This design was run with a modified .lib file in place of the original IHP SG13G2 PDK's. Gate delays, capacitances and power were changed (see the excerpt below), so these are not the results of the original IHP SG13G2. The PDK's .lef, .gds and wire RC files are unchanged.

==> config.mk <==
export PLATFORM = ihp-sg13g2
export DESIGN_NAME = sdram_write
export DESIGN_NICKNAME = d
export VERILOG_FILES = /design/src/rtl/sdram_write.sv
export SDC_FILE = /design/constraint.sdc
export NUM_CORES = 1
export LEC_CHECK = 0
export BUFFER_PORTS_ARGS = -buffer_cell sg13g2_buf_2
export CORE_UTILIZATION = 42
export CTS_CLUSTER_SIZE = 8
export DETAILED_ROUTE_END_ITERATION = 8
export GPL_ROUTABILITY_DRIVEN = 0
export LIB_FILES = /design/modified/sg13g2_stdcell_typ_1p20V_25C.lib
export MAX_ROUTING_LAYER = Metal4
export PLACE_DENSITY = 0.66
export SLEW_MARGIN = 0
export SYNTH_ARGS = -nofsm -noshare
export SYNTH_HDL_FRONTEND = slang
export SYNTH_SLANG_ARGS = --single-unit
==> constraint.sdc <==
create_clock -name clk -period 1.3 [get_ports clk]
set_clock_uncertainty 0.15 [all_clocks]
set_input_delay 0.13 -clock clk [delete_from_list [all_inputs] [get_ports clk]]
set_output_delay 0.13 -clock clk [all_outputs]
set_load 0.005 [all_outputs]
==> src/rtl/sdram_write.sv <==
// Write-burst engine: requests the bus, then issues ACTIVE, WRITE with BURST_LEN
// data beats, and an all-bank PRECHARGE before handing the bus back to the arbiter.
module sdram_write #(
  parameter int BURST_LEN = 4,
  parameter int TRCD_CYC  = 2,
  parameter int TWR_CYC   = 2,
  parameter int TRP_CYC   = 2
) (
  input  logic        clk,
  input  logic        rst_n,
  input  logic        sdram_init_done_flag,
  input  logic        wr_trig,
  input  logic [23:0] wr_addr,
  input  logic [15:0] wr_data,
  output logic        wr_data_ack,
  output logic        sdram_wr_req,
  input  logic        sdram_wr_en,
  output logic        sdram_wr_done,
  output logic        wr_busy,
  output logic [3:0]  sdram_cmds,
  output logic [12:0] sdram_addrs,
  output logic [1:0]  sdram_bs,
  output logic [15:0] sdram_dq,
  output logic        sdram_dq_oe
);

  localparam logic [3:0] CMD_NOP   = 4'b0111;
  localparam logic [3:0] CMD_ACT   = 4'b0011;
  localparam logic [3:0] CMD_WRITE = 4'b0100;
  localparam logic [3:0] CMD_PRE   = 4'b0010;

  localparam logic [3:0] S_IDLE  = 4'd0;
  localparam logic [3:0] S_REQ   = 4'd1;
  localparam logic [3:0] S_ACT   = 4'd2;
  localparam logic [3:0] S_TRCD  = 4'd3;
  localparam logic [3:0] S_WR    = 4'd4;
  localparam logic [3:0] S_BURST = 4'd5;
  localparam logic [3:0] S_TWR   = 4'd6;
  localparam logic [3:0] S_PRE   = 4'd7;
  localparam logic [3:0] S_TRP   = 4'd8;
  localparam logic [3:0] S_DONE  = 4'd9;

  localparam logic [8:0] BEAT_LAST = 9'(BURST_LEN - 1);
  localparam logic [7:0] TRCD_LOAD = 8'(TRCD_CYC - 1);
  localparam logic [7:0] TWR_LOAD  = 8'(TWR_CYC - 1);
  localparam logic [7:0] TRP_LOAD  = 8'(TRP_CYC - 1);

  logic [3:0]  r_state;
  logic [23:0] r_addr;
  logic [8:0]  r_beat;
  logic [7:0]  r_wait;
  logic [3:0]  r_cmds;
  logic [12:0] r_addrs;
  logic [1:0]  r_bs;
  logic [15:0] r_dq;
  logic        r_oe;
  logic        r_ack;
  logic        r_req;
  logic        r_done;
  logic        r_busy;

  logic [1:0]  w_bank;
  logic [12:0] w_row;
  logic [8:0]  w_col;

  assign w_bank = r_addr[23:22];
  assign w_row  = r_addr[21:9];
  assign w_col  = r_addr[8:0];

  // Every output is set one edge ahead, so each state decides the next cycle's bus.
  always_ff @(posedge clk or negedge rst_n) begin
    if (!rst_n) begin
      r_state <= S_IDLE;
      r_addr  <= '0;
      r_beat  <= '0;
      r_wait  <= '0;
      r_cmds  <= CMD_NOP;
      r_addrs <= '0;
      r_bs    <= '0;
      r_dq    <= '0;
      r_oe    <= 1'b0;
      r_ack   <= 1'b0;
      r_req   <= 1'b0;
      r_done  <= 1'b0;
      r_busy  <= 1'b0;
    end else begin
      r_cmds  <= CMD_NOP;
      r_addrs <= '0;
      r_bs    <= w_bank;
      r_dq    <= '0;
      r_oe    <= 1'b0;
      r_ack   <= 1'b0;
      r_done  <= 1'b0;
      case (r_state)
        S_IDLE: begin
          r_bs   <= '0;
          r_busy <= 1'b0;
          if (wr_trig && sdram_init_done_flag) begin
            r_addr  <= wr_addr;
            r_busy  <= 1'b1;
            r_req   <= 1'b1;
            r_state <= S_REQ;
          end
        end
        S_REQ: begin
          r_bs <= '0;
          if (sdram_wr_en) begin
            r_req   <= 1'b0;
            r_state <= S_ACT;
          end
        end
        S_ACT: begin
          r_cmds  <= CMD_ACT;
          r_addrs <= w_row;
          r_wait  <= TRCD_LOAD;
          // The first word must be requested one cycle before the WRITE command.
          if (TRCD_CYC == 1) begin
            r_ack   <= 1'b1;
            r_state <= S_WR;
          end else begin
            r_state <= S_TRCD;
          end
        end
        S_TRCD: begin
          r_wait <= r_wait - 8'd1;
          if (r_wait == 8'd1) begin
            r_ack   <= 1'b1;
            r_state <= S_WR;
          end
        end
        S_WR: begin
          r_cmds  <= CMD_WRITE;
          r_addrs <= {4'b0000, w_col};
          r_dq    <= wr_data;
          r_oe    <= 1'b1;
          r_beat  <= BEAT_LAST;
          r_wait  <= TWR_LOAD;
          if (BURST_LEN > 1) begin
            r_ack   <= 1'b1;
            r_state <= S_BURST;
          end else begin
            r_state <= (TWR_CYC == 1) ? S_PRE : S_TWR;
          end
        end
        S_BURST: begin
          r_dq   <= wr_data;
          r_oe   <= 1'b1;
          r_beat <= r_beat - 9'd1;
          r_ack  <= (r_beat >= 9'd2);
          if (r_beat == 9'd1) begin
            r_wait  <= TWR_LOAD;
            r_state <= (TWR_CYC == 1) ? S_PRE : S_TWR;
          end
        end
        S_TWR: begin
          r_wait <= r_wait - 8'd1;
          if (r_wait == 8'd1) r_state <= S_PRE;
        end
        S_PRE: begin
          r_cmds  <= CMD_PRE;
          r_addrs <= 13'h0400;
          r_wait  <= TRP_LOAD;
          r_state <= (TRP_CYC == 1) ? S_DONE : S_TRP;
        end
        S_TRP: begin
          r_wait <= r_wait - 8'd1;
          if (r_wait == 8'd1) r_state <= S_DONE;
        end
        S_DONE: begin
          r_done  <= 1'b1;
          r_state <= S_IDLE;
        end
        default: r_state <= S_IDLE;
      endcase
    end
  end

  assign wr_data_ack   = r_ack;
  assign sdram_wr_req  = r_req;
  assign sdram_wr_done = r_done;
  assign wr_busy       = r_busy;
  assign sdram_cmds    = r_cmds;
  assign sdram_addrs   = r_addrs;
  assign sdram_bs      = r_bs;
  assign sdram_dq      = r_dq;
  assign sdram_dq_oe   = r_oe;

endmodule
==> ihp-sg13g2_excerpts/config.mk <==
# From ihp-sg13g2/config.mk (excerpt)
# The design's config.mk overrides what is set with ?=.
export DONT_USE_CELLS += \
sg13g2_lgcp_1 \
sg13g2_sighold \
sg13g2_slgcp_1 \
sg13g2_dfrbp_2
export IO_PLACER_V ?= Metal2
export IO_PLACER_H ?= Metal3
export MIN_ROUTING_LAYER    ?= Metal2
export MAX_ROUTING_LAYER    ?= Metal5
==> ihp-sg13g2_excerpts/tech.lef <==
# From ihp-sg13g2/lef/sg13g2_tech.lef (excerpt)
LAYER Metal2
  TYPE ROUTING ;
  DIRECTION VERTICAL ;
  PITCH 0.48 ;
  WIDTH 0.20 ;
END Metal2
LAYER Metal3
  TYPE ROUTING ;
  DIRECTION HORIZONTAL ;
  PITCH 0.42 ;
  WIDTH 0.20 ;
END Metal3
LAYER Metal4
  TYPE ROUTING ;
  DIRECTION VERTICAL ;
  PITCH 0.48 ;
  WIDTH 0.20 ;
END Metal4
LAYER Metal5
  TYPE ROUTING ;
  DIRECTION HORIZONTAL ;
  PITCH 0.42 ;
  WIDTH 0.20 ;
END Metal5
# From ihp-sg13g2/lef/sg13g2_stdcell.lef (excerpt)
SITE CoreSite
  CLASS CORE ;
  SIZE 0.48 BY 3.78 ;
END CoreSite
==> ihp-sg13g2_excerpts/setRC.tcl <==
# From ihp-sg13g2/setRC.tcl (excerpt)
# Resistance in kohm and capacitance in pF, per um of wire. Final timing uses extracted values instead.
set_layer_rc -layer Metal2 -resistance 2.53519E-03 -capacitance 1.69121E-04
set_layer_rc -layer Metal3 -resistance 1.54329E-03 -capacitance 1.82832E-04
set_layer_rc -layer Metal4 -resistance 6.31424E-04 -capacitance 1.66454E-04
set_layer_rc -layer Metal5 -resistance 6.84051E-04 -capacitance 8.57431E-05
set_wire_rc -signal -resistance 2.07259E-03 -capacitance 1.73072E-04
set_wire_rc -clock -resistance 2.48603E-03 -capacitance 1.44812E-04
==> ihp-sg13g2_excerpts/modified/cells.lib <==
/* modified .lib (not the original values) */
/* Excerpt of the modified library that the flow read. It holds, for a selection of cell families,
   the type with the most instances after synthesis of the first run. It also covers part of the
   worst setup path after synthesis of the first run. Delay tables are given for some arcs of that
   path, cut to the rows and columns near its slews and loads. Where several tables fit an arc's
   edges, the slowest sets its delay; tables that set no delay on this path are left out. Further
   tables are examples, with their first few index points only. Other cells, attributes and tables
   are omitted. */
/* /design/modified/sg13g2_stdcell_typ_1p20V_25C.lib (modified) */
library (sg13g2_stdcell_typ_1p20V_25C) {
  delay_model : table_lookup;
  capacitive_load_unit (1,pf);
  leakage_power_unit : "1pW";
  time_unit : "1ns";
  voltage_unit : "1V";
  input_threshold_pct_fall : 50;
  input_threshold_pct_rise : 50;
  nom_voltage : 1.2;
  output_threshold_pct_fall : 50;
  output_threshold_pct_rise : 50;
  slew_lower_threshold_pct_fall : 20;
  slew_lower_threshold_pct_rise : 20;
  slew_upper_threshold_pct_fall : 80;
  slew_upper_threshold_pct_rise : 80;
  power_lut_template (POWER_7x7ds1) {
    variable_1 : input_transition_time;
    variable_2 : total_output_net_capacitance;
  }
  lu_table_template (TIMING_DELAY_7x7ds1) {
    variable_1 : input_net_transition;
    variable_2 : total_output_net_capacitance;
  }
  power_lut_template (passive_POWER_7x1ds1) {
    variable_1 : input_transition_time;
  }
  cell (sg13g2_a21oi_1) {
    area : 9.072;
    pin (Y) {
      direction : "output";
      function : "!((A1*A2)+B1)";
      max_capacitance : 0.3;
      timing () {
        related_pin : "B1";
        timing_sense : negative_unate;
        timing_type : combinational;
        when : "(A1 * !A2)";
        cell_fall (TIMING_DELAY_7x7ds1) {
          index_1 ("0.0186, 0.0966");
          index_2 ("0.001, 0.0234, 0.039");
          values ( \
            "0.0227063, 0.0758402, 0.111262", \
            "0.0449295, 0.122933, 0.161448" \
          );
        }
      }
    }
    pin (A1) {
      direction : "input";
      capacitance : 0.0030742;
      rise_capacitance : 0.00304564;
      fall_capacitance : 0.00310276;
    }
    pin (A2) {
      direction : "input";
      capacitance : 0.00311048;
      rise_capacitance : 0.00315774;
      fall_capacitance : 0.00306322;
    }
    pin (B1) {
      direction : "input";
      capacitance : 0.00293586;
      rise_capacitance : 0.00300778;
      fall_capacitance : 0.00286395;
    }
  }
  cell (sg13g2_a22oi_1) {
    area : 10.8486;
    cell_leakage_power : 223.573;
    pin (Y) {
      direction : "output";
      function : "!((A1*A2)+(B1*B2))";
      max_capacitance : 0.3;
      timing () {
        related_pin : "A1";
        timing_sense : negative_unate;
        timing_type : combinational;
        when : "(A2 * B1)";
        cell_fall (TIMING_DELAY_7x7ds1) {
          index_1 ("0.0186, 0.0966, 0.174");
          index_2 ("0.001, 0.0234");
          values ( \
            "0.0453786, 0.142463", \
            "0.0776079, 0.185343", \
            "0.098396, 0.223501" \
          );
        }
      }
    }
    pin (A1) {
      direction : "input";
      capacitance : 0.00316568;
      rise_capacitance : 0.00314218;
      fall_capacitance : 0.00318918;
    }
    pin (A2) {
      direction : "input";
      capacitance : 0.0031576;
      rise_capacitance : 0.00321;
      fall_capacitance : 0.00310522;
    }
    pin (B1) {
      direction : "input";
      capacitance : 0.00309863;
      rise_capacitance : 0.00323855;
      fall_capacitance : 0.00295871;
    }
    pin (B2) {
      direction : "input";
      capacitance : 0.0030757;
      rise_capacitance : 0.00314037;
      fall_capacitance : 0.00301104;
    }
  }
  cell (sg13g2_and2_1) {
    area : 9.072;
    cell_leakage_power : 116.969;
    pin (X) {
      direction : "output";
      function : "(A*B)";
      max_capacitance : 0.3;
      timing () {
        related_pin : "A";
        timing_sense : positive_unate;
        timing_type : combinational;
        cell_rise (TIMING_DELAY_7x7ds1) {
          index_1 ("0.0186, 0.0966, 0.174");
          index_2 ("0.001, 0.0234");
          values ( \
            "0.0371266, 0.0756459", \
            "0.0551528, 0.0942172", \
            "0.0669822, 0.106509" \
          );
        }
      }
      internal_power () {
        related_pin : "B";
        rise_power (POWER_7x7ds1) {
          index_1 ("0.0186, 0.0966, 0.174");
          index_2 ("0.001, 0.0234, 0.039");
          values ( \
            "0.0134292, 0.0141209, 0.0141249", \
            "0.0130055, 0.0136247, 0.0137902", \
            "0.0129283, 0.0134445, 0.0135042" \
          );
        }
      }
    }
    pin (A) {
      direction : "input";
      capacitance : 0.00259341;
      rise_capacitance : 0.00259526;
      fall_capacitance : 0.00259155;
    }
    pin (B) {
      direction : "input";
      capacitance : 0.00258684;
      rise_capacitance : 0.00264129;
      fall_capacitance : 0.00253239;
    }
  }
  cell (sg13g2_buf_1) {
    area : 7.2576;
    cell_leakage_power : 166.579;
    pin (X) {
      direction : "output";
      function : "A";
      max_capacitance : 0.3;
    }
    pin (A) {
      direction : "input";
      capacitance : 0.00237656;
      rise_capacitance : 0.00240737;
      fall_capacitance : 0.00234575;
    }
  }
  cell (sg13g2_buf_4) {
    area : 14.5152;
    pin (X) {
      direction : "output";
      function : "A";
      max_capacitance : 1.2;
      timing () {
        related_pin : "A";
        timing_sense : positive_unate;
        timing_type : combinational;
        cell_fall (TIMING_DELAY_7x7ds1) {
          index_1 ("0.0186, 0.0966, 0.174");
          index_2 ("0.001, 0.0936, 0.156");
          values ( \
            "0.0474579, 0.096251, 0.123165", \
            "0.0758823, 0.125442, 0.152475", \
            "0.094639, 0.145784, 0.172793" \
          );
        }
      }
    }
    pin (A) {
      direction : "input";
      capacitance : 0.00388726;
      rise_capacitance : 0.00405216;
      fall_capacitance : 0.00372237;
    }
  }
  cell (sg13g2_dfrbpq_1) {
    area : 48.9888;
    cell_leakage_power : 781.089;
    pin (Q) {
      direction : "output";
      function : "IQ";
      max_capacitance : 0.3;
      timing () {
        related_pin : "CLK";
        timing_sense : non_unate;
        timing_type : rising_edge;
        cell_rise (TIMING_DELAY_7x7ds1) {
          index_1 ("0.0186, 0.0966");
          index_2 ("0.001, 0.0234, 0.039");
          values ( \
            "0.168817, 0.23928, 0.286062", \
            "0.209394, 0.280478, 0.327385" \
          );
        }
      }
    }
    pin (CLK) {
      direction : "input";
      capacitance : 0.00271429;
      rise_capacitance : 0.00290996;
      fall_capacitance : 0.002486;
      internal_power () {
        rise_power (passive_POWER_7x1ds1) {
          index_1 ("0.0186, 0.0966");
          values ( \
            "0.0159074, 0.0153511" \
          );
        }
      }
    }
    pin (D) {
      direction : "input";
      capacitance : 0.00139123;
      rise_capacitance : 0.00138134;
      fall_capacitance : 0.00140113;
    }
    pin (RESET_B) {
      direction : "input";
      capacitance : 0.00498493;
      rise_capacitance : 0.00499466;
      fall_capacitance : 0.00497681;
    }
    ff (IQ,IQN) {
      clear : "RESET_B'";
      clocked_on : "CLK";
      next_state : "D";
    }
  }
  cell (sg13g2_inv_1) {
    area : 5.4432;
    cell_leakage_power : 97.0249;
    pin (Y) {
      direction : "output";
      function : "!(A)";
      max_capacitance : 0.3;
      timing () {
        related_pin : "A";
        timing_sense : negative_unate;
        timing_type : combinational;
        cell_rise (TIMING_DELAY_7x7ds1) {
          index_1 ("0.0186, 0.0966, 0.174");
          index_2 ("0.001, 0.0234, 0.039");
          values ( \
            "0.0217986, 0.0899907, 0.135825", \
            "0.0422234, 0.135022, 0.182683", \
            "0.0524269, 0.170692, 0.223911" \
          );
        }
      }
    }
    pin (A) {
      direction : "input";
      capacitance : 0.00217926;
      rise_capacitance : 0.00221859;
      fall_capacitance : 0.00213994;
    }
  }
  cell (sg13g2_mux2_1) {
    area : 18.144;
    cell_leakage_power : 236.485;
    pin (X) {
      direction : "output";
      function : "(!S*A0)+(S*A1)";
      max_capacitance : 0.3;
      timing () {
        related_pin : "A0";
        timing_sense : positive_unate;
        timing_type : combinational;
        cell_rise (TIMING_DELAY_7x7ds1) {
          index_1 ("0.0186, 0.0966");
          index_2 ("0.001, 0.0234");
          values ( \
            "0.0544337, 0.103091", \
            "0.0789026, 0.127789" \
          );
        }
      }
      internal_power () {
        related_pin : "S";
        rise_power (POWER_7x7ds1) {
          index_1 ("0.0186, 0.0966");
          index_2 ("0.001, 0.0234");
          values ( \
            "0.0126167, 0.0131457", \
            "0.0124897, 0.012992" \
          );
        }
      }
    }
    pin (A0) {
      direction : "input";
      capacitance : 0.00239127;
      rise_capacitance : 0.00242779;
      fall_capacitance : 0.00235475;
    }
    pin (A1) {
      direction : "input";
      capacitance : 0.00248076;
      rise_capacitance : 0.00251713;
      fall_capacitance : 0.0024444;
    }
    pin (S) {
      direction : "input";
      capacitance : 0.00434327;
      rise_capacitance : 0.00438307;
      fall_capacitance : 0.00430347;
    }
  }
  cell (sg13g2_nand2_1) {
    area : 7.2576;
    cell_leakage_power : 59.3093;
    pin (Y) {
      direction : "output";
      function : "!(A*B)";
      max_capacitance : 0.3;
      timing () {
        related_pin : "A";
        timing_sense : negative_unate;
        timing_type : combinational;
        cell_rise (TIMING_DELAY_7x7ds1) {
          index_1 ("0.0186, 0.0966, 0.174");
          index_2 ("0.001, 0.0234, 0.039");
          values ( \
            "0.0240811, 0.0920719, 0.137902", \
            "0.0463279, 0.137284, 0.184748", \
            "0.0574301, 0.173106, 0.22624" \
          );
        }
      }
    }
    pin (A) {
      direction : "input";
      capacitance : 0.00230874;
      rise_capacitance : 0.00234211;
      fall_capacitance : 0.00227538;
    }
    pin (B) {
      direction : "input";
      capacitance : 0.0023825;
      rise_capacitance : 0.00247682;
      fall_capacitance : 0.00228816;
    }
  }
  cell (sg13g2_nor2_1) {
    area : 7.2576;
    cell_leakage_power : 65.5096;
    pin (Y) {
      direction : "output";
      function : "!(A+B)";
      max_capacitance : 0.3;
    }
    pin (A) {
      direction : "input";
      capacitance : 0.00243254;
      rise_capacitance : 0.00240974;
      fall_capacitance : 0.00245534;
    }
    pin (B) {
      direction : "input";
      capacitance : 0.00233525;
      rise_capacitance : 0.00239422;
      fall_capacitance : 0.00227627;
    }
  }
  cell (sg13g2_nor4_1) {
    area : 10.8864;
    pin (Y) {
      direction : "output";
      function : "!(A+B+C+D)";
      max_capacitance : 0.3;
      timing () {
        related_pin : "D";
        timing_sense : negative_unate;
        timing_type : combinational;
        cell_rise (TIMING_DELAY_7x7ds1) {
          index_1 ("0.0186, 0.0966");
          index_2 ("0.001, 0.0234");
          values ( \
            "0.0684311, 0.327057", \
            "0.0919108, 0.351514" \
          );
        }
      }
    }
    pin (A) {
      direction : "input";
      capacitance : 0.0023894;
      rise_capacitance : 0.00236192;
      fall_capacitance : 0.00241687;
    }
    pin (B) {
      direction : "input";
      capacitance : 0.0024024;
      rise_capacitance : 0.0023951;
      fall_capacitance : 0.0024097;
    }
    pin (C) {
      direction : "input";
      capacitance : 0.00237786;
      rise_capacitance : 0.00238894;
      fall_capacitance : 0.00236678;
    }
    pin (D) {
      direction : "input";
      capacitance : 0.00226607;
      rise_capacitance : 0.00233957;
      fall_capacitance : 0.00219258;
    }
  }
  cell (sg13g2_o21ai_1) {
    area : 9.072;
    cell_leakage_power : 122.841;
    pin (Y) {
      direction : "output";
      function : "!((A1+A2)*B1)";
      max_capacitance : 0.3;
      timing () {
        related_pin : "A1";
        timing_sense : negative_unate;
        timing_type : combinational;
        cell_rise (TIMING_DELAY_7x7ds1) {
          index_1 ("0.0186, 0.0966, 0.174");
          index_2 ("0.001, 0.0234");
          values ( \
            "0.0675099, 0.225863", \
            "0.0963018, 0.258592", \
            "0.115023, 0.286603" \
          );
        }
      }
    }
    pin (A1) {
      direction : "input";
      capacitance : 0.00262981;
      rise_capacitance : 0.00270206;
      fall_capacitance : 0.00255756;
    }
    pin (A2) {
      direction : "input";
      capacitance : 0.00260567;
      rise_capacitance : 0.00275148;
      fall_capacitance : 0.00245985;
    }
    pin (B1) {
      direction : "input";
      capacitance : 0.00250351;
      rise_capacitance : 0.0025737;
      fall_capacitance : 0.00243332;
    }
  }
  cell (sg13g2_or2_1) {
    area : 9.072;
    cell_leakage_power : 102.257;
    pin (X) {
      direction : "output";
      function : "(A+B)";
      max_capacitance : 0.3;
      timing () {
        related_pin : "A";
        timing_sense : positive_unate;
        timing_type : combinational;
        cell_rise (TIMING_DELAY_7x7ds1) {
          index_1 ("0.0186, 0.0966");
          index_2 ("0.001, 0.0234");
          values ( \
            "0.035511, 0.0770748", \
            "0.0589242, 0.100818" \
          );
        }
      }
    }
    pin (A) {
      direction : "input";
      capacitance : 0.00185156;
      rise_capacitance : 0.00184448;
      fall_capacitance : 0.00185864;
    }
    pin (B) {
      direction : "input";
      capacitance : 0.00172284;
      rise_capacitance : 0.00176172;
      fall_capacitance : 0.00168395;
    }
  }
  cell (sg13g2_tielo) {
    area : 7.2576;
    cell_leakage_power : 44.543;
    pin (L_LO) {
      direction : "output";
      function : "0";
    }
  }
  cell (sg13g2_xnor2_1) {
    area : 14.5152;
    cell_leakage_power : 186.976;
    pin (Y) {
      direction : "output";
      function : "!(A^B)";
      max_capacitance : 0.3;
      timing () {
        related_pin : "B";
        timing_sense : positive_unate;
        timing_type : combinational;
        when : "A";
        cell_rise (TIMING_DELAY_7x7ds1) {
          index_1 ("0.0966, 0.174, 0.3294");
          index_2 ("0.001, 0.0234, 0.039");
          values ( \
            "0.102338, 0.172035, 0.216105", \
            "0.124113, 0.194722, 0.239003", \
            "0.15487, 0.228026, 0.272094" \
          );
        }
      }
    }
    pin (A) {
      direction : "input";
      capacitance : 0.00421634;
      rise_capacitance : 0.00424124;
      fall_capacitance : 0.00419145;
    }
    pin (B) {
      direction : "input";
      capacitance : 0.00381623;
      rise_capacitance : 0.00383221;
      fall_capacitance : 0.00380026;
    }
  }
  cell (sg13g2_xor2_1) {
    area : 14.5152;
    pin (X) {
      direction : "output";
      function : "(A^B)";
      max_capacitance : 0.3;
      timing () {
        related_pin : "A";
        timing_sense : positive_unate;
        timing_type : combinational;
        when : "!B";
        cell_rise (TIMING_DELAY_7x7ds1) {
          index_1 ("0.0966, 0.174");
          index_2 ("0.001, 0.0234, 0.039");
          values ( \
            "0.110876, 0.246666, 0.339154", \
            "0.136284, 0.271429, 0.363736" \
          );
        }
      }
    }
    pin (A) {
      direction : "input";
      capacitance : 0.00430895;
      rise_capacitance : 0.00436024;
      fall_capacitance : 0.00425766;
    }
    pin (B) {
      direction : "input";
      capacitance : 0.00385171;
      rise_capacitance : 0.00391258;
      fall_capacitance : 0.00379084;
    }
  }
}
The following results are with the modified .lib, not the original.
-- After elaboration in Yosys (flattened, before gate mapping)
Index checks and enable logic that the tools add are counted.
- register bits after elaboration: 85
- input port bits: 45
- output and inout bits: 40
- add/subtract/negate cells: 2
- order comparisons: 1
- equality and inequality tests: 17
- muxes and demuxes: 22
- reduce and logical (&&, ||, !) cells: 13
- operators by type and width (cell ; number):
    one-hot mux 13 bit (3 select lines) ; 1
    one-hot mux 4 bit (9 select lines) ; 1
    two-way mux 4 bit ; 6
    one-hot mux 8 bit (3 select lines) ; 1
    one-hot mux 9 bit (2 select lines) ; 1
    equality test 4 x 3 -> 1 bit (second input constant) ; 4
    two-way mux 16 bit ; 1
    inequality test 2 bit (second input constant) ; 6
    equality test 9 x 1 -> 1 bit (second input constant) ; 1
    greater-or-equal comparator 9 x 2 -> 1 bit (second input constant) ; 1
    one-hot mux 3 bit (3 select lines) ; 1
    subtractor 9 x 1 -> 9 bit (second input constant) ; 1
    equality test 4 x 2 -> 1 bit (second input constant) ; 2
    equality test 4 bit (second input constant) ; 2
    equality test 8 x 1 -> 1 bit (second input constant) ; 1
    two-way mux 8 bit ; 1
    subtractor 8 x 1 -> 8 bit (second input constant) ; 1
    two-way mux 1 bit ; 6
    AND reduction 6 bit ; 1
    OR reduction 3 bit ; 2
    equality test 4 x 1 -> 1 bit (second input constant) ; 1
    logical NOT 4 bit ; 1
    AND reduction 2 bit ; 2
    nonzero test 2 bit ; 2
    other kinds (7) ; 8

-- Logic depth before layout (Yosys ltp)
Gate-level depths: netlist of the first run.
- word-level depth: 4
- depth in mapped cells: 7
- mapped depth without buffers: 5

-- Least setup slack after synthesis of the first run
Ideal clock, no wire load.
- path kind: register to register
- from: register r_state[0]
- to: register r_wait[7]
- setup time: 135 ps
- arrival time: 809 ps
- setup slack: 206 ps
- stages on the path, launching flop included: 7
- period minus slack after synthesis: 1094 ps
- cell sequence: dfrbpq_1 -> xor2_1 -> a22oi_1 -> buf_4 -> nor4_1 -> xnor2_1 -> a21oi_1
- cells in the longest elaborated chain, start to end: 4
- RTL lines (what ; RTL line ; source):
    start: declaration ; 48 ; logic [3:0] r_state;
    start signal: assignment ; 142 ; r_state <= (TWR_CYC == 1) ? S_PRE : S_TWR;
    start signal: assignment ; 152 ; r_state <= (TWR_CYC == 1) ? S_PRE : S_TWR;
    start signal: assignment ; 163 ; r_state <= (TRP_CYC == 1) ? S_DONE : S_TRP;
    equality test 4 bit, or another cell as far along ; 94 ; case (r_state)
    OR reduction 3 bit (no source line) ; -- ;
    nonzero test 3 bit (no source line) ; -- ;
    AND reduction 2 bit (no source line) ; -- ;
    end signal: assignment ; 125 ; r_wait <= r_wait - 8'd1;
    end signal: assignment ; 156 ; r_wait <= r_wait - 8'd1;
    end signal: assignment ; 166 ; r_wait <= r_wait - 8'd1;
    end: declaration ; 51 ; logic [7:0] r_wait;
Several ways; a longest one is shown, not always the timed one.
A chain may end at the register's enable or synchronous reset.

-- Worst setup path in the final report of the first run
- from: register r_state[0]
- to: register r_wait[1]
Same word-level chain as after synthesis.

-- Use of the excerpt's cells after synthesis of the first run
- cells by type (library cell ; number ; area (um^2)):
    dfrbpq_1 ; 84 ; 4115.1
    mux2_1 ; 30 ; 544.3
    inv_1 ; 22 ; 119.8
    and2_1 ; 21 ; 190.5
    o21ai_1 ; 19 ; 172.4
    nor2_1 ; 16 ; 116.1
    a22oi_1 ; 14 ; 151.9
    nand2_1 ; 9 ; 65.3
    buf_1 ; 8 ; 58.1
    a21oi_1 ; 7 ; 63.5
    xnor2_1 ; 5 ; 72.6
    or2_1 ; 5 ; 45.4
    buf_4 ; 4 ; 58.1
    xor2_1 ; 3 ; 43.5
    nor4_1 ; 3 ; 32.7
    tielo ; 1 ; 7.3
    types not in the excerpt (13) ; 41 ; 455.4
    total ; 292 ; 6311.8

-- Slew, load and delay along the worst setup path after synthesis of the first run
Ideal clock, no wire load.
- path kind: register to register
- clock arrival at the launching flip-flop: 0.0000 ns
- arcs (library cell ; arc ; edge in and out ; input slew (ns) ; load (pF) ; cell delay (ns) ; output arrival (ns)):
    dfrbpq_1 ; CLK -> Q ; rise -> rise ; 0.0000 ; 0.0236 ; 0.2302 ; 0.2302
    xor2_1 ; A -> X ; rise -> rise ; 0.1124 ; 0.0056 ; 0.1436 ; 0.3738
    a22oi_1 ; A1 -> Y ; rise -> fall ; 0.0817 ; 0.0060 ; 0.0949 ; 0.4687
    buf_4 ; A -> X ; fall -> fall ; 0.0726 ; 0.0267 ; 0.0808 ; 0.5496
    nor4_1 ; D -> Y ; fall -> rise ; 0.0278 ; 0.0038 ; 0.1039 ; 0.6535
    xnor2_1 ; B -> Y ; rise -> rise ; 0.1235 ; 0.0030 ; 0.1162 ; 0.7697
    a21oi_1 ; B1 -> Y ; rise -> fall ; 0.0739 ; 0.0014 ; 0.0397 ; 0.8094
- arrival time: 0.8094 ns
- data required time: 1.0149 ns
- setup slack: 0.2055 ns

The following results are with the modified .lib, not the original.
==> results of run 1 <==
-- worst paths after layout --
kind | cells past startpoint | endpoint | slack, ns
max | 6 | r_wait[1] | 0.06
min | 5 | wr_busy | 0.09
max reg2reg | 6 | r_wait[1] | 0.06
min reg2reg | 1 | sdram_addrs[9] | 0.10
max in group asynchronous | 4 | r_wait[2] | 0.45
min in group asynchronous | 2 | sdram_addrs[12] | 0.21
-- stage by stage --
| stage | worst slack, ns | hold slack [ns] | setup TNS, ns |
|---|---|---|---|
| 3_5_place_dp | 0.0720 | 0.0920 | 0 |
| 3_3_place_gp | 0.0805 | 0.0915 | 0 |
| 6_report | 0.0551 | 0.0893 | 0 |
| 5_1_grt | -0.000309 | 0.0921 | -0.000309 |
| 4_1_cts | 0.0617 | 0.0779 | 0 |
| 2_1_floorplan | 0.206 | 0.0454 | 0 |
-- where the power goes --
| part | switching (uW) | internal [uW] |
|---|---|---|
| Clock | 656 | 1500 |
| Sequential | 316 | 7040 |
| Combinational | 954 | 1520 |
| Total | 1930 | 10100 |
-- synth_stat cells --
cell	count
a21o_1	3
a21oi_1	7
a22oi_1	14
and2_1	21
buf_1	8
buf_2	2
buf_4	4
dfrbpq_1	84
inv_1	22
inv_2	1
mux2_1	30
nand2_1	9
nand2b_1	4
nand2b_2	1
nand3_1	1
nand3b_1	1
nor2_1	16
nor2_2	3
nor2b_1	7
nor3_1	12
nor4_1	3
nor4_2	4
o21ai_1	19
or2_1	5
or3_1	1
or4_1	1
tielo	1
xnor2_1	5
xor2_1	3
-- cell type report --
class | count | area share, %
flip-flops and latches | 84 | 48.7
inverters | 23 | 1.50
tie cells | 1 | 0.0858
repair buffers | 167 | 20.9
clock buffers | 29 | 5.92
multi-input cells | 170 | 22.9
-- cell usage in the layout, fill, tap and decap left out, types with 2 or more instances in the layout --
cell type	n
xor2_1	3
xnor2_1	5
buf_2	102
mux2_1	30
a21oi_1	7
buf_1	33
dlygate4sd3_1	42
nor2_1	16
nand2b_1	4
nor4_2	4
buf_8	16
a22oi_1	14
inv_1	22
buf_4	3
nor4_1	3
a21o_1	3
or2_1	5
nor2b_1	7
and2_1	21
o21ai_1	19
dfrbpq_2	2
nand2_1	9
dfrbpq_1	82
nor3_1	11
nor2_2	3
-- state kept, by name, summed over array words and instances, names as in the netlist --
register and flops:
r_addr 24, sdram_cmds 3, sdram_bs 2, wr_data_ack 1, wr_busy 1, sdram_addrs 13
r_state 4, sdram_dq_oe 1, sdram_wr_req 1, r_wait 8, r_beat 9, sdram_dq 16
sdram_wr_done 1
-- worst reg2reg max path: stages (launching register included) --
cell and delay (ns):
dfrbpq_1 0.23, buf_1 0.11, nand2b_1 0.13, xor2_1 0.12
nor2_2 0.14, o21ai_1 0.11, a21o_1 0.13
-- cell families (layout without fill, tap and decap cells) --
family | count (synthesis) | count (layout) | synth area share (%)
XOR/XNOR | 8 | 8 | 1.84
buffers and inverters | 37 | 219 | 4.14
AO/OA/AOI/OAI | 43 | 43 | 6.75
multiplexers | 30 | 30 | 8.62
other | 1 | 1 | 0.115
AND/OR/NAND/NOR | 89 | 89 | 13.3
flip-flops | 84 | 84 | 65.2
-- routing by layer --
layer   GRT usage, %  wire length, um  vias to the layer above
Metal5             -                0                        -
Metal1             -                -                     1405
Metal4             0               88                        0
Metal2          16.5             6560                     1130
Metal3          9.60             4500                       22
-- what timing repair did --
item / in CTS / in global routing
gates resized for setup: 0 / 4
setup buffers: 0 / 4
hold endpoints to repair: 44 / 0
endpoints found under the setup margin: 0 / 11
hold buffers: 42 / 0
==> flow_summary.ini, run 1 <==
[layout]
fillers = 767
multi_input_area_um2 = 1940
area_growth_pct = 34.0
drive_gt1_share_pct = 28.1
layout.cells.non_filler = 474
design_area_um2 = 8460
seq_area_um2 = 4120
final_util_pct = 57.4
finalNetCount = 509
diodes = 0

[critical_path]
cp-end-kind = flip-flop
cp.arrival_ns = 1.22
r2r_start = r_state[0]
cpLargestDelayFamily = simple AND/OR/NAND/NOR gates
path_cells = buf_1 > nand2b_1 > xor2_1 > nor2_2 > o21ai_1 > a21o_1
startpoint_type = flip-flop
required_ns = 1.27
worstSetupStartpoint = r_state[0]
cp_max_fo = 8
slowest_stage = dfrbpq_1
critPathMaxStageDelay_ns = 0.23
critPathKind = reg -> reg
crit_buf_inv = 1

[cts]
cts_sinks = 84
cts_tree = built
path_clk_slew_ns = 0.02
root_buffer = buf_4
cts_buffers = 17
cts_max_level = 4
clk_path_buf_depth = 2
clkLatencyLatePin_ns = 0.25

[hold_path]
holdCritPathClass = in -> reg
hold_start = wr_trig

[yosys]
synth_area_leaders = dfrbpq_1 (65%), mux2_1 (8.6%), and2_1 (3.0%)
synth.distinct_cells = 29
synth_top_area_cell = dfrbpq_1
syn_nets = 337
seq_area_frac_synth_pct = 65.2
avgSynthCellArea_um2 = 21.6
syn_area_um2 = 6310
ys.warnings.count = 1
synth_seq_cells = 84
synth_top_area_share_pct = 65.2
syn_inst = 292

[routing]
drc_errors = 0
first_iter_violations = 87
antenna_left = 0
drt_wl_total_um = 11200
vias_per_cell = 5.39
vias = 2557
wl_per_cell_um = 23.5
dr.pass1.iters = 4

[global_route]
grt.total_usage_pct = 8.79
grt_max_degree = 17
grt_pass1_wl_um = 17800
antenna_found_initial = 0
grt_pass1_vias = 2836
grt_overflow = 0

[sta]
finalCriticalPeriod_ns = 1.24
setup_viol = 0
finalHoldViolations = 0
max_freq_mhz = 803
max-slew-margin-rel_pct = 92.7
maxSlewViolCount = 0
drv_fanout = 1
tightest_slew_ns = 0.184
final.period_utilization_pct = 95.8

[power]
power_uw = 12000
p_per_area_nw_per_um2 = 1420
ir_worst_vdd_v = 0.0368
cellLeakagePower_uw = 0.427

[die]
core-area_um2 = 14700
ioPinCount = 85
die_w_um = 158
rows = 32
die-area_um2 = 24800
tapCellCount = 0
chipHeight_um = 158
initial_core_util_pct = 42.8

[placement]
place.port_buffers = 83
dp_hpwl_um = 8010
dp.cells = 399
dpl_cell_area_um2 = 7230

[outcome]
violations = fanout limit
status = finished with violations

[flow_run]
maxCapViolations = 0
Note: power is estimated with default switching activity, not from simulation.
==> run 2, diff against run 1 <==
--- a/config.mk
+++ b/config.mk
@@ -5,14 +5,14 @@
 export SDC_FILE = /design/constraint.sdc
 export NUM_CORES = 1
 export LEC_CHECK = 0
-export BUFFER_PORTS_ARGS = -buffer_cell sg13g2_buf_2
 export CORE_UTILIZATION = 42
 export CTS_CLUSTER_SIZE = 8
 export DETAILED_ROUTE_END_ITERATION = 8
+export DONT_BUFFER_PORTS = 1
 export GPL_ROUTABILITY_DRIVEN = 0
 export LIB_FILES = /design/modified/sg13g2_stdcell_typ_1p20V_25C.lib
 export MAX_ROUTING_LAYER = Metal4
-export PLACE_DENSITY = 0.66
+export SKIP_LAST_GASP = 1
 export SLEW_MARGIN = 0
 export SYNTH_ARGS = -nofsm -noshare
 export SYNTH_HDL_FRONTEND = slang
The following results are with the modified .lib, not the original.
==> run 2 against run 1 <==
  * The flow finishes with violations (hold timing, fanout limit)
  * Largest power group unchanged
  * Critical endpoint is now r_beat[8]
  * Highest routed layer unchanged
  * Sequential share of layout area is 5.8 points higher
  * Sequential power increased by 0.7%
  * First-iteration DRC count increased by 16%
  * Total power down 2.9%
==> flow_summary.ini, run 2 (synthesis results as in run 1) <==
[layout]
final_cell_mix = dfrbpq_1 (82), dlygate4sd3_1 (41), mux2_1 (30)
fillers = 773
drive_gt1_share_pct = 13.6
multi_input_area_um2 = 1930
finalNetCount = 404
design_area_um2 = 7560
top_register = r_addr
layout_commonest_cell = dfrbpq_1
seq_area_um2 = 4120
largest_register_ffs = 24
area_growth_pct = 19.7
diodes = 0

[die]
core-area_um2 = 14700
die_w_um = 158
tapCellCount = 0
rows = 32
ioPinCount = 85
initial_core_util_pct = 42.8
chipHeight_um = 158
die-area_um2 = 24800

[placement]
dpl_cell_area_um2 = 6350
dp_hpwl_um = 7060
place.port_buffers = 0

[sta]
rsz0062_at_grt = false
fin_tns_setup_ns = 0
tightest_slew_ns = 0.234
max-slew-margin-rel_pct = 90.7
finalCriticalPeriod_ns = 1.21
max_freq_mhz = 827
setup_viol = 0
maxSlewViolCount = 0
drv_fanout = 1
final.period_utilization_pct = 93.0
finalHoldViolations = 84
hold_ws_ns = -0.159

[cts]
cts_tree = built
path_clk_slew_ns = 0.03
root_buffer = buf_4
clkLatencyLatePin_ns = 0.25
cts_sinks = 84
cts_hold_buf = 41
cts_max_level = 4
cts_buffers = 17
clk_path_buf_depth = 2

[global_route]
grt_pass1_wl_um = 16000
grt_max_degree = 85
grt.total_usage_pct = 8.08
grt_pass1_vias = 2374
antenna_found_initial = 0
grt_overflow = 0

[routing]
antenna_left = 0
metal2Wirelength_um = 5930
wl_per_cell_um = 28.1
drc_errors = 0
dr_wl_metal4_um = 127
dr.pass1.iters = 4
first_iter_violations = 101
dr_wl_metal3_um = 4300
vias_per_cell = 5.90
vias = 2176
drt_wl_total_um = 10400

[outcome]
violations = hold timing, fanout limit
status = finished with violations

[critical_path]
required_ns = 1.27
cp-end-kind = flip-flop
critPathKind = reg -> reg
cp_max_fo = 7
r2r_slack_ns = 0.09
startpoint_type = flip-flop
cp.arrival_ns = 1.18

[power]
p_per_area_nw_per_um2 = 1540
ir_worst_vdd_v = 0.0209
cellLeakagePower_uw = 0.453

[hold_path]
holdCritPathClass = in -> async

[flow_run]
maxCapViolations = 0
run 2: cell count changes in the layout (fill, tap and decap cells not counted):
cell / before / now
dlygate4sd3_1: 42 / 41
nor2b_2: 0 / 1
buf_8: 16 / 18
nor3_1: 11 / 12
buf_4: 3 / 2
nor3_2: 1 / 0
buf_2: 102 / 18
nor2b_1: 7 / 6
buf_1: 33 / 12
run 2: layout make-up:
| type | instances | share of cell area, % |
|---|---|---|
| clock buffer | 29 | 6.63 |
| sequential | 84 | 54.5 |
| tie | 1 | 0.0960 |
| timing repair buffer | 62 | 11.5 |
| multi-input combinational | 170 | 25.6 |
| inverter | 23 | 1.68 |
run 2: timing repair:
item / 4_1_cts / 5_1_grt
setup buffers: 0 / 1
resized for setup: 0 / 5
endpoints found under the setup margin: 0 / 17
endpoints found under the hold margin: 127 / 84
run 2: critical path, stage by stage, from the launching register on:
cell      delay, ns
dfrbpq_1       0.23
nand2b_2       0.19
nor4_2         0.20
nand3b_1       0.14
xor2_1         0.12
nor2_2         0.04
run 2: final timing paths:
kind                            start  cells after the start         endpoint
setup / recovery           r_state[3]                      5        r_beat[8]
hold / removal                  rst_n                      0  sdram_addrs[11]
setup reg to reg           r_state[3]                      5        r_beat[8]
hold reg to reg            r_addr[21]                      1  sdram_addrs[12]
max in group asynchronous       rst_n                      0     sdram_dq[14]
min in group clk              wr_trig                      5       r_state[0]
run 2: power by group:
group / internal (uW) / switching (uW)
Combinational: 1250 / 794
Sequential: 7040 / 365
Clock: 1500 / 673
run 2: per-layer routing:
metal / GRT usage, % / vias up / part of all wire, %
Metal5: - / - / 0
Metal4: 0 / 0 / 1.2
Metal1: - / 1189 / -
Metal2: 15.4 / 958 / 57
Metal3: 8.67 / 29 / 41
run 2: metrics by stage:
stage | std cells | util (%) | setup WS [ns] | total power (uW)
after global placement | 298 | 43.1 | 0.0884 | 9250
after global routing | 369 | 51.3 | 0.00141 | 12100
after CTS | 368 | 51.0 | 0.0347 | 11600
after floorplan | 292 | - | 0.206 | 8840
final | 369 | 51.3 | 0.0906 | 11600
after detailed placement | 298 | 43.1 | 0.0382 | 9310
==> run 3, diff against run 2 <==
--- a/config.mk
+++ b/config.mk
@@ -5,6 +5,8 @@
 export SDC_FILE = /design/constraint.sdc
 export NUM_CORES = 1
 export LEC_CHECK = 0
+export CELL_PAD_IN_SITES_DETAIL_PLACEMENT = 0
+export CELL_PAD_IN_SITES_GLOBAL_PLACEMENT = 1
 export CORE_UTILIZATION = 42
 export CTS_CLUSTER_SIZE = 8
 export DETAILED_ROUTE_END_ITERATION = 8
@@ -12,6 +14,7 @@
 export GPL_ROUTABILITY_DRIVEN = 0
 export LIB_FILES = /design/modified/sg13g2_stdcell_typ_1p20V_25C.lib
 export MAX_ROUTING_LAYER = Metal4
+export PLACE_DENSITY_LB_ADDON = 0.1
 export SKIP_LAST_GASP = 1
 export SLEW_MARGIN = 0
 export SYNTH_ARGS = -nofsm -noshare
The following results are with the modified .lib, not the original.
==> run 3 against run 2 <==
  * The run still ends with hold timing, fanout limit unresolved
  * Sequential cell count is the same
  * Final area grew 0.41%
  * Worst hold slack gained 0.0011 ns
  * Sequential power is essentially flat
  * Largest power group unchanged
==> flow_summary.ini, run 3 (synthesis results as in run 1) <==
[layout]
final_cell_mix = dfrbpq_1 (83), dlygate4sd3_1 (41), mux2_1 (30)
largest_register_ffs = 24
layout_commonest_cell = dfrbpq_1
finalNetCount = 413
diodes = 0
layout.cells.non_filler = 378
top_register = r_addr
drive_gt1_share_pct = 11.9
area_growth_pct = 20.2

[critical_path]
r2r_start = r_state[2]
startpoint_type = flip-flop
critPathKind = reg -> reg
slowest_stage = dfrbpq_1
cp-end-kind = flip-flop
cp_max_fo = 6
cp.arrival_ns = 1.18
path_cells = xor2_1 > a22oi_1 > buf_1 > nor3_1 > o21ai_1 > mux2_1
required_ns = 1.27
worstSetupStartpoint = r_state[2]
critPathMaxStageDelay_ns = 0.25

[cts]
cts_tree = built
clk_path_buf_depth = 2
cts_max_level = 4
cts_hold_buf = 41
root_buffer = buf_4
path_clk_slew_ns = 0.03
cts_sinks = 84
clkLatencyLatePin_ns = 0.25
cts_buffers = 17

[routing]
drt_wl_total_um = 10400
vias_per_cell = 5.79
dr.pass1.iters = 4
drc_errors = 0
wl_per_cell_um = 27.5
antenna_left = 0
first_iter_violations = 109
vias = 2187

[sta]
setup_viol = 0
tightest_slew_ns = 0.212
finalHoldViolations = 84
final.period_utilization_pct = 92.6
fin_tns_setup_ns = 0
rsz0062_at_grt = false
max_freq_mhz = 830
max-slew-margin-rel_pct = 91.5
drv_fanout = 1
finalCriticalPeriod_ns = 1.20
maxSlewViolCount = 0
hold_ws_ns = -0.158

[power]
cellLeakagePower_uw = 0.450
ir_worst_vdd_v = 0.0269
p_per_area_nw_per_um2 = 1530
power_uw = 11600

[global_route]
grt_max_degree = 85
antenna_found_initial = 0
busiest_layer = Metal2
grt_overflow = 0
grt_pass1_wl_um = 16300
grt_use_metal3_pct = 9.39
grt_util_metal2_pct = 15.2
grt_pass1_vias = 2401
grt.total_usage_pct = 8.31
use_metal4_pct = 0

[placement]
place.port_buffers = 0
dp_hpwl_um = 7090
dp.cells = 308

[die]
chipHeight_um = 158
rows = 32
initial_core_util_pct = 42.8
core-area_um2 = 14700
tapCellCount = 0
die_w_um = 158
ioPinCount = 85
die-area_um2 = 24800

[outcome]
status = finished with violations
violations = hold timing, fanout limit

[flow_run]
maxCapViolations = 0

[hold_path]
holdCritPathClass = in -> async
## run 3: cell count changes in the layout (fill, tap and decap cells not counted), sizes merged
cell | before | now
buf | 50 | 59
## run 3: layout make-up
type                       count  area (um^2)
multi-input combinational    170         1940
tie                            1         7.26
timing repair buffer          71          902
inverter                      23          127
fill                         785         7160
clock buffer                  29          501
sequential                    84         4120
## run 3: power by group
part	internal (uW)	switching, uW	total (uW)
combinational	1210	810	2020
sequential	7040	353	7390
clock	1500	681	2180
total	9750	1840	11600
## run 3: critical path: cells and delay by family (launching register included)
kind	cells	cell delay, ns
muxes	1	0.08
and+or+nand+nor	1	0.13
AOI/OAI and AO/OA	2	0.21
DFF	1	0.25
buffers and inverters	1	0.11
xor gates and xnor gates	1	0.16
## run 3: worst paths after layout
| kind | endpoint | slack (ns) | cells past startpoint |
|---|---|---|---|
| min in group clk | r_state[0] | 0.06 | 5 |
| hold / removal | r_state[2] | -0.16 | 0 |
| setup reg to reg | r_wait[2] | 0.1 | 6 |
| setup / recovery | r_wait[2] | 0.1 | 6 |
| hold reg to reg | sdram_addrs[9] | 0.10 | 1 |
| max in group asynchronous | sdram_dq[13] | 1.08 | 0 |
## run 3: layer usage
layer	share of wire [%]	routed length [um]	up-vias
Metal2	56	5800	948
Metal1	-	-	1214
Metal5	0	0	-
Metal3	43	4510	25
Metal4	0.83	86	0
## run 3: timing repair
action | CTS | global route
gates resized for setup | 0 | 2
setup buffers | 0 | 0
endpoints found under the setup margin | 0 | 2
hold endpoints to repair | 127 | 84
## run 3: metrics by stage
| step | util (%) | instance area (um^2) | hold slack (ns) | worst slack, ns |
|---|---|---|---|---|
| floorplan | - | 6310 | 0.0454 | 0.206 |
| global placement | 43.5 | 6410 | 0.0460 | 0.118 |
| detailed placement | 43.5 | 6410 | 0.0460 | 0.104 |
| CTS | 51.4 | 7580 | -0.139 | 0.0832 |
| global route | 51.5 | 7590 | -0.170 | 0.00366 |
| finish | 51.5 | 7590 | -0.158 | 0.0956 |
